**src/rtl/serial_frame_tx.sv**
```systemverilog
// Response-frame serializer: buffers payload bytes, then sends FF FF 00 len payload EE EE as UART characters.
// Define SERIAL_FRAME_TX_PARITY_EN for 8E1 characters; left undefined the link runs 8N1.
//
// state    | meaning
// ---------+--------------------------------------------------
// S_IDLE   | accepting payload writes, waiting for send
// S_WAIT   | between characters, line high, waiting for rts
// S_START  | start bit (low)
// S_DATA   | eight data bits, LSB first
// S_PARITY | even parity bit (parity build only)
// S_STOP   | stop bit (high)
// S_GAP    | one idle bit time after each character
// S_DONE   | single-cycle frame-complete pulse
module serial_frame_tx #(
    parameter int CLK_FREQ    = 50000000,
    parameter int BAUD_RATE   = 115200,
    parameter int MAX_PAYLOAD = 16,
    localparam int CW = $clog2(MAX_PAYLOAD + 1)
) (
    input  logic          clk,
    input  logic          rst_n,
    input  logic          wr_en,
    input  logic [7:0]    wr_data,
    input  logic          send,
    input  logic          rts,
    output logic          tx,
    output logic          busy,
    output logic          done,
    output logic [CW-1:0] buf_count,
    output logic          wr_ovf
);

    localparam int BIT_TICKS = CLK_FREQ / BAUD_RATE;
    localparam int TW = (BIT_TICKS > 1) ? $clog2(BIT_TICKS) : 1;
    localparam logic [TW-1:0] TICK_MAX = TW'(BIT_TICKS - 1);
    localparam int IW = (MAX_PAYLOAD > 1) ? $clog2(MAX_PAYLOAD) : 1;

    typedef enum logic [2:0] {
        S_IDLE, S_WAIT, S_START, S_DATA, S_PARITY, S_STOP, S_GAP, S_DONE
    } state_t;

    state_t        state, next_state;
    logic [TW-1:0] tick_cnt;
    logic [2:0]    bit_idx;
    logic [8:0]    byte_idx;
    logic [CW-1:0] len;
    logic [7:0]    payload [MAX_PAYLOAD];
    logic [7:0]    cur_byte;
    logic          bit_done;
    logic          last_byte;
    logic          wr_accept;

    assign bit_done  = (tick_cnt == '0);
    assign last_byte = (byte_idx == 9'(len) + 9'd5);
    assign wr_accept = wr_en && (state == S_IDLE) && (buf_count < CW'(MAX_PAYLOAD));

    always_comb begin
        cur_byte = 8'hEE;
        if (byte_idx < 9'd2)
            cur_byte = 8'hFF;
        else if (byte_idx == 9'd2)
            cur_byte = 8'h00;
        else if (byte_idx == 9'd3)
            cur_byte = 8'(len);
        else if (byte_idx < 9'(len) + 9'd4)
            cur_byte = payload[IW'(byte_idx - 9'd4)];
    end

    always_ff @(posedge clk or negedge rst_n) begin
        if (!rst_n)
            state <= S_IDLE;
        else
            state <= next_state;
    end

    always_comb begin
        next_state = state;
        unique case (state)
            S_IDLE:   if (send) next_state = S_WAIT;
            S_WAIT:   if (rts) next_state = S_START;
            S_START:  if (bit_done) next_state = S_DATA;
`ifdef SERIAL_FRAME_TX_PARITY_EN
            S_DATA:   if (bit_done && bit_idx == 3'd7) next_state = S_PARITY;
            S_PARITY: if (bit_done) next_state = S_STOP;
`else
            S_DATA:   if (bit_done && bit_idx == 3'd7) next_state = S_STOP;
`endif
            S_STOP:   if (bit_done) next_state = S_GAP;
            S_GAP:    if (bit_done) next_state = last_byte ? S_DONE : S_WAIT;
            S_DONE:   next_state = S_IDLE;
            default:  next_state = S_IDLE;
        endcase
    end

    // tx decodes straight from state so an async reset returns the line high at once.
    always_comb begin
        tx   = 1'b1;
        busy = 1'b1;
        done = 1'b0;
        case (state)
            S_IDLE:   busy = 1'b0;
            S_START:  tx = 1'b0;
            S_DATA:   tx = cur_byte[bit_idx];
`ifdef SERIAL_FRAME_TX_PARITY_EN
            S_PARITY: tx = ^cur_byte;
`endif
            S_DONE: begin
                busy = 1'b0;
                done = 1'b1;
            end
            default: ;
        endcase
    end

    always_ff @(posedge clk or negedge rst_n) begin
        if (!rst_n) begin
            tick_cnt  <= TICK_MAX;
            bit_idx   <= '0;
            byte_idx  <= '0;
            len       <= '0;
            buf_count <= '0;
            wr_ovf    <= 1'b0;
        end else begin
            wr_ovf <= wr_en && !wr_accept;

            if (next_state == S_DONE)
                buf_count <= '0;
            else if (wr_accept)
                buf_count <= buf_count + CW'(1);

            // A write in the same cycle as send lands first and is counted.
            if (state == S_IDLE && send) begin
                len      <= wr_accept ? buf_count + CW'(1) : buf_count;
                byte_idx <= '0;
            end else if (state == S_GAP && bit_done) begin
                byte_idx <= byte_idx + 9'd1;
            end

            if (state == S_IDLE || state == S_WAIT || bit_done)
                tick_cnt <= TICK_MAX;
            else
                tick_cnt <= tick_cnt - TW'(1);

            if (state == S_START)
                bit_idx <= '0;
            else if (state == S_DATA && bit_done)
                bit_idx <= bit_idx + 3'd1;
        end
    end

    always_ff @(posedge clk) begin
        if (wr_accept)
            payload[buf_count[IW-1:0]] <= wr_data;
    end

endmodule
```
**config.mk**
```make
export PLATFORM = asap7
export DESIGN_NAME = serial_frame_tx
export DESIGN_NICKNAME = d
export VERILOG_FILES = /design/src/rtl/serial_frame_tx.sv
export SDC_FILE = /design/constraint.sdc
export NUM_CORES = 1
export LEC_CHECK = 0
export BUFFER_PORTS_ARGS = -buffer_cell BUFx2_ASAP7_75t_R
export CORE_MARGIN = 0.75
export CORE_UTILIZATION = 39
export CORNER = WC
export CTS_BUF_LIST = BUFx4_ASAP7_75t_R
export CTS_CLUSTER_SIZE = 8
export DETAILED_ROUTE_END_ITERATION = 16
export PLACE_DENSITY_LB_ADDON = 0.2
export SYNTH_ARGS = -nofsm -noshare
export SYNTH_HDL_FRONTEND = slang
export SYNTH_SLANG_ARGS = --single-unit
```
**constraint.sdc**
```tcl
# times in ps, capacitances in fF
create_clock -name clk -period 1140 [get_ports clk]
set_input_delay 114 -clock clk [delete_from_list [all_inputs] [get_ports clk]]
set_output_delay 114 -clock clk [all_outputs]
set_load 3 [all_outputs]
```
==> results.md, run 1 <==
- First-pass GRT wire length: 3970 um
- Fillers: 1,568
- Crit-path slowest cell: DFFASRHQNx1
- Vias in the first global route: 7,056
- Rel. slew slack: 19.4%
- R2R cell count: 8
- Most frequent CP cell: OA211x2
- CTS Buf Count: 17
- Final worst clock skew: 9.86 ps
- WP data arrival: 748 ps
- Status: finished clean
- # IOs: 22
- # diodes: 0
- Width of the chip: 19.1 um
- CP Max Fanout: 26
- Pre-Repair DR Iteration Count: 4
- Critical-path cell list: INVx2, BUFx2, OA211x2, OR3x1, OA211x2, OA211x2, OR3x1, AO21x1, AND3x1, BUFx2
- WP buf/inv: 3
- Hold Crit Start: wr_en
- Number of remaining DRC errors: 0
- Skew-Pair Late Insertion Delay: between 100 and 150 ps
- CTS H-tree depth: 4
- CTS tree: done
- WHS Path Cells: 2
- Post-CTS sizing: 0
- Reg2reg start: tick_cnt[0]
- DIE AREA: about 370 um^2
- Dpl hpwl: 1760 um
- Clock Sinks: 163
- Detail Route M3 WL: roughly 1300 um
- Final setup viols: 0
- Final core occ: 41.0%
- Die height: 19.1 um
- Area Growth Syn to Fin: 4.71%
- DR WL/cell: 2.40 um
- RSZ-0062 raised after global routing: false
- # rows: 65
- Final Hold Viols: 0
- Share of layout cells above drive strength 1: 29.3%
- Remaining Overflow, GRT: 0
- Largest net degree at the start of global routing: 89
- Top Metal Used: M5
- Hold Buf Count CTS: 0
- Synth warnings: 1
- Slew Viols, Final: 0
- 1st-iter DRT viols: 193
- Period utilization: 75.6%
- Hold path endpoint: wr_ovf
- Clock transition at path regs: roughly 43 ps
- Leakage: 1660 nW
- RR Endpoint: byte_idx[7]
- Cell Area, Synth: 121 um^2
- Finished Layout Cells: 1,092
- Cells after synthesis: ~940
- Pwr dens: roughly 1600 nW/um^2
- Root Buffer: BUFx4
- Initial core utilization: between 30% and 40%
- GRT Total Usage: 8.82%
- Worst min path class: input pin to flip-flop
- Final ANT Viol Nets: 0
- WL M2: ~1200 um
- Post-synthesis average cell area: 0.128 um^2
- FF+latch count, synth: 163
- Core Area: 309 um^2
- Setup crit end kind: primary output
- Vias per inst: 7.49
- Crit-path max cell delay: roughly 110 ps
- Startpoint type of the worst setup path: flip-flop
- WP data required: 1026 ps
- Port bufs: 21
- Routed wire length: between 2000 and 3000 um
- Crit Path Class: flip-flop to primary output
- M4 WL: 137 um
- Max Buffers Root-to-Sink: 2
- CP top delay family: compound AO/OA/AOI/OAI gates
- Worst VDD drop: 534 uV
- Synth cell types: 32
- Via Count: 8,180
- Hold slack: 29.2 ps
- Sequential area share after synthesis: 41.8%
- Final nets: 962
- R2r setup slk: 450 ps
- Slew of the pin with the lowest slew margin: 258 ps
- Total placed cells including tap cells: 1,060
- Setup TNS: 0 ps
- Post-CTS setup buffer count: 0
- FMAX: 1160 MHz
- Max-cap viol count: 0
- Minimum clock period: 862 ps
- GPL Wtd Cong: 0.559
[cells by family after synthesis]
logic type	Yosys count	share of synthesized area, %
AO/OA/AOI/OAI	284	24.3
XOR/XNOR	18	2.39
adder cells (fa/ha/maj)	1	0.108
buffers and inverters	152	7.28
flip-flops	163	41.8
other	1	0.0361
AND/OR/NAND/NOR	324	24.1
[Yosys cell counts, drive strengths merged]
| cell | number | share of area [%] |
|---|---|---|
| NOR3 | 1 | 0.13 |
| AO32 | 5 | 0.48 |
| NAND2 | 137 | 9.9 |
| AO221 | 1 | 0.12 |
| XNOR2 | 11 | 1.5 |
| AND3 | 35 | 2.5 |
| TIEHI | 1 | 0.036 |
| OR5 | 9 | 0.87 |
| AND4 | 6 | 0.52 |
| INV | 78 | 2.8 |
| AND2 | 39 | 2.8 |
| AO21 | 93 | 6.7 |
| AND5 | 3 | 0.43 |
| OAI21 | 14 | 1.3 |
| OA21 | 88 | 7.4 |
| DFFHQN | 128 | 31 |
| AO22 | 2 | 0.22 |
| AOI21 | 13 | 1.3 |
| BUF | 74 | 4.5 |
| OA22 | 2 | 0.24 |
| DFFASRHQN | 35 | 11 |
| XOR2 | 7 | 0.93 |
| AO222 | 1 | 0.14 |
| OR4 | 7 | 0.59 |
| OA33 | 4 | 0.48 |
| OR3 | 18 | 1.3 |
| OR2 | 6 | 0.43 |
| NOR2 | 63 | 4.6 |
| OA211 | 61 | 5.9 |
| MAJ | 1 | 0.11 |
[metrics by stage]
| step | area, um^2 | worst slack, ps | power (mW) |
|---|---|---|---|
| global placement | 123 | 411 | 0.132 |
| detailed placement | 123 | 408 | 0.132 |
| finish | 127 | 278 | 0.208 |
| CTS | 127 | 271 | 0.209 |
| floorplan | 123 | 507 | 0.130 |
| global route | 127 | 249 | 0.214 |
[routing by layer]
layer / vias up / track usage (%)
M1: 3157 / -
M5: 0 / 1.63
M3: 326 / 17.3
M7: - / 0
M2: 4665 / 22.3
M6: 0 / 0
M4: 32 / 1.72
[report_power, final]
group	total (mW)	switching, mW	internal [mW]
registers	0.122	0.0000109	0.122
logic	0.00520	0.00345	0.000618
clock network	0.0806	0.0527	0.0279
[cell usage in the layout (no fill, tap or decap), types with 6 or more instances in the layout]
cell,count
NAND2x1,137
DFFHQNx1,128
AO21x1,93
OA21x2,88
INVx1,77
NOR2x1,63
OA211x2,61
AND2x2,39
AND3x1,35
DFFASRHQNx1,35
TIEHIx1,35
BUFx2,25
OR3x1,18
BUFx4,18
OAI21x1,14
AOI21x1,13
XNOR2x2,11
OR5x1,9
XOR2x2,7
OR4x1,7
OR2x2,6
[flip-flops by register name, summed over array words and instances (netlist names)]
signal	flops
len	5
bit_idx	3
payload	128
byte_idx	9
state	3
wr_ovf	1
tick_cnt	9
buf_count	5
[how the worst max path moves through the flow]
| stage | start | end | slack (ps) | cells past startpoint |
|---|---|---|---|---|
| after global routing | byte_idx[1] | tx | 249 | 10 |
| after floorplan | byte_idx[1] | tx | 507 | 9 |
| final | byte_idx[1] | tx | 278 | 10 |
| after detailed placement | byte_idx[1] | tx | 408 | 10 |
| after CTS | byte_idx[1] | tx | 271 | 10 |
| after global placement | byte_idx[1] | tx | 411 | 10 |
[layout make-up]
cell class              instances  area (um^2)  share of cell area, %
clock buffers                  18         1.84                   1.45
clock inverters                14         1.91                   1.51
inverters                      78         3.43                   2.70
multi-input cells             627         61.6                   48.6
flip-flops and latches        163         50.6                   39.9
well taps                     130         3.79                   2.99
tie cells                      35         1.53                   1.21
repair buffers                 27         2.06                   1.62
(Power assumes the default switching activity.)
==> inputs of run 2 (changes only) <==
ABC_AREA = 1   (was default)
clock period = 870 ps   (was 1140 ps; I/O delays follow)
==> run 2 against run 1 <==
Compared with the run above:
- sequential share of layout area is 0.23 points lower
- first-iteration DRC count decreased by 28%
- via count shrank 4.1%
- combinational power increased by 23%
- hold slack worse by 18 ps
- global-route usage is 0.33 points lower
- clock-buffer cell count is the same
- critical path type unchanged
- sequential power up 31%
- highest routed layer unchanged
- setup slack worse by 220 ps
==> results.md, run 2 <==
- Status: finished clean
- DIE AREA: 376 um^2 (+3.0%)
- Most frequent cells after synthesis: 192 x AO21x1, 171 x NOR2x1, 128 x DFFHQNx1
- Crit-path slowest cell: DFFASRHQNx1
- Pre-Repair DR Iteration Count: 3 (-1)
- Commonest non-fill, non-tap cells in the layout: 192 x AO21x1, 171 x NOR2x1, 128 x DFFHQNx1
- Post-synth top flop: DFFHQNx1
- Sequential area share after synthesis: 40.5% (-1.3 points)
- Width of the chip: 19.4 um (+1.5%)
- Internal power: 195 uW (+30%)
- Critical-path cell list: NOR2x2, NOR2x1, INVx1, AO21x1, OAI21x1, AOI21x1, OAI21x1, AOI21x1, AOI21x1, BUFx2
- RR Endpoint: payload[12][7]
- R2r setup slk: 292 ps (-158 ps)
- Final worst clock skew: 8.59 ps (-1.27 ps)
- Synth warnings: 1 (unchanged)
- Core Area: 319 um^2 (+3.1%)
- WP data required: 783 ps (-243 ps)
- Routed wire length: 2600 um (-0.53%)
- # rows: 66 (+1.5%)
- GPL Wtd Cong: 0.590 (+5.6%)
- Post-CTS setup buffer count: 0 (unchanged)
- Synth top area share: 29.9% (-0.97 points)
- Number of remaining DRC errors: 0 (unchanged)
- R2R cell count: 6 (-2)
- GRT Total Usage: 8.49% (-0.33 points)
- DP Area: 124 um^2 (+1.2%)
- Worst min path class: input pin to asynchronous set/reset pin
- Synth cell types: 39 (+22%)
- Logic gate share of total power: 2.4% (about the same)
- PnR worst setup slack: 59.6 ps (-219 ps)
- Setup TNS: 0 ps (unchanged)
- Remaining Overflow, GRT: 0 (unchanged)
- Dpl hpwl: 1840 um (+4.7%)
- Minimum clock period: 810 ps
- Slew of the pin with the lowest slew margin: 252 ps (-6.26 ps)
- Die height: 19.4 um (+1.5%)
- Vias per inst: 7.03 (-6.2%)
- Worst VDD drop: 813 uV (+52%)
- Max FFs per register: 128 (unchanged)
- WP data arrival: 723 ps (-24 ps)
- Max Buffers Root-to-Sink: 2 (unchanged)
- Worst Setup SP: byte_idx[2]
- Initial core utilization: 39.2% (+0.064 points)
- Most common cell after layout, fill and taps aside: AO21x1
- CTS H-tree depth: 4 (unchanged)
- Slew Viols, Final: 0 (unchanged)
- Crit Path Class: flip-flop to primary output
- Finished Layout Cells: 1,116 (+2.2%)
- Final setup viols: 0 (unchanged)
- Final ANT Viol Nets: 0 (unchanged)
- Overall Power: 265 uW (+27%)
- Ys async rst share: 21.5% (unchanged)
- Via Count: 7,845 (-4.1%)
- CTS tree: done
- Cell Area, Synth: 125 um^2 (+3.3%)
- Setup crit end kind: primary output
- Most numerous cell in the Yosys netlist: AO21x1
- FMAX: 1230 MHz
- 1st-iter DRT viols: 138 (-28%)
- RSZ-0062 raised after global routing: false
- Final nets: 984 (+2.3%)
- Post-CTS sizing: 0 (unchanged)
- Hold Buf Count CTS: 1 (+1)
- Total placed cells including tap cells: 1,083 (+2.2%)
- Cells after synthesis: 957 (+1.5%)
- Largest area contributor in the netlist: DFFHQNx1
- Final Hold Viols: 0 (unchanged)
- Share of layout cells above drive strength 1: 16.0% (-13 points)
- Area contributors post-synth: DFFHQNx1 30%, AO21x1 13%, NOR2x1 12%
- Clock Sinks: 163 (unchanged)
- Most frequent CP cell: AOI21x1
- Setup slack at placement: 183 ps (-225 ps)
- Rel. slew slack: 21.4% (+2.0 points)
- Clock transition at path regs: 41 ps (-2 ps)
- FF+latch count, synth: 163 (unchanged)
- Skew-Pair Late Insertion Delay: 116 ps (about the same)
- Seq pwr share: 60.2% (+1.5 points)
- # diodes: 0 (unchanged)
- CP Max Fanout: 12 (-54%)
- Sw Pwr: 68.7 uW (+22%)
- # IOs: 22 (unchanged)
- Period utilization: 93.1%
- Startpoint type of the worst setup path: flip-flop
- Post-synthesis average cell area: 0.131 um^2 (+1.8%)
- Switching share of power: 25.9% (-1.1 points)
- First-pass GRT wire length: 3950 um (-0.48%)
- Crit-path max cell delay: 190 ps (+85 ps)
- Max-cap viol count: 0 (unchanged)
- Leakage: 1660 nW (-0.30%)
- Port bufs: 21 (unchanged)
- Largest net degree at the start of global routing: 52 (-42%)
- Root Buffer: BUFx4
- Vias in the first global route: 7,122 (+0.94%)
- Pwr dens: 2080 nW/um^2 (+27%)
- CTS Buf Count: 17 (unchanged)
- Clock network fraction of total power: 37.4% (-1.4 points)
- Reg2reg start: state[2]
- Area Growth Syn to Fin: 1.99%
- DR WL/cell: 2.33 um (-2.7%)
- Fin area: 127 um^2 (+0.59%)
[run 2: cell types whose count changed after synthesis, sizes merged, moves of 43 or more]
cell | previous run | this run
NOR2 | 63 | 175
AO21 | 93 | 192
NAND2 | 137 | 44
OA21 | 88 | 26
OA211 | 61 | 1
AOI21 | 13 | 56
[run 2: area by class of cell]
type,instances,area [um^2]
well taps,132,3.85
tie cells,35,1.53
fillers,1639,191
flip-flops and latches,163,50.6
inverters,86,3.97
repair buffers,28,2.07
multi-input cells,640,62.5
clock inverters,14,1.12
clock buffers,18,1.84
[run 2: per-layer routing]
metal	global-route usage, %	wire [um]	vias to the layer above
M7	0	0	-
M6	0	0	0
M5	1.76	36	0
M4	1.45	126	42
M3	17.5	1310	278
M2	20.4	1130	4387
M1	-	-	3138
[run 2: through the flow]
step,utilization [%],hold WS [ps]
2_1_floorplan,-,44.2
3_3_place_gp,39.1,92.7
3_5_place_dp,39.1,93.0
4_1_cts,40.0,12.9
5_1_grt,40.0,7.92
6_report,40.0,11.6
[run 2: worst max-delay path by stage]
stage	to	slack, ps
2_1_floorplan	tx	350
3_3_place_gp	tx	189
3_5_place_dp	tx	183
4_1_cts	tx	48
5_1_grt	tx	17
6_report	tx	60
[run 2: kinds of logic after synthesis]
logic type	synth area share (%)
AO/OA/AOI/OAI	26.8
flip-flops	40.5
buffers and inverters	9.47
other	0.0350
XOR/XNOR	1.55
AND/OR/NAND/NOR	21.7
[run 2: critical path: cells and delay by family (launching register included)]
| family | cells | cell delay [ps] |
|---|---|---|
| DFF | 1 | 190 |
| AOI/OAI and AO/OA | 6 | 159 |
| and+or+nand+nor | 2 | 151 |
| buffers and inverters | 2 | 103 |
[run 2: power groups by stage]
stage	combinational (mW)	clock [mW]	sequential, mW
2_1_floorplan	0.00397	0	0.166
3_3_place_gp	0.00643	0	0.166
3_5_place_dp	0.00641	0	0.166
4_1_cts	0.00647	0.101	0.159
5_1_grt	0.00683	0.107	0.159
6_report	0.00639	0.0989	0.160
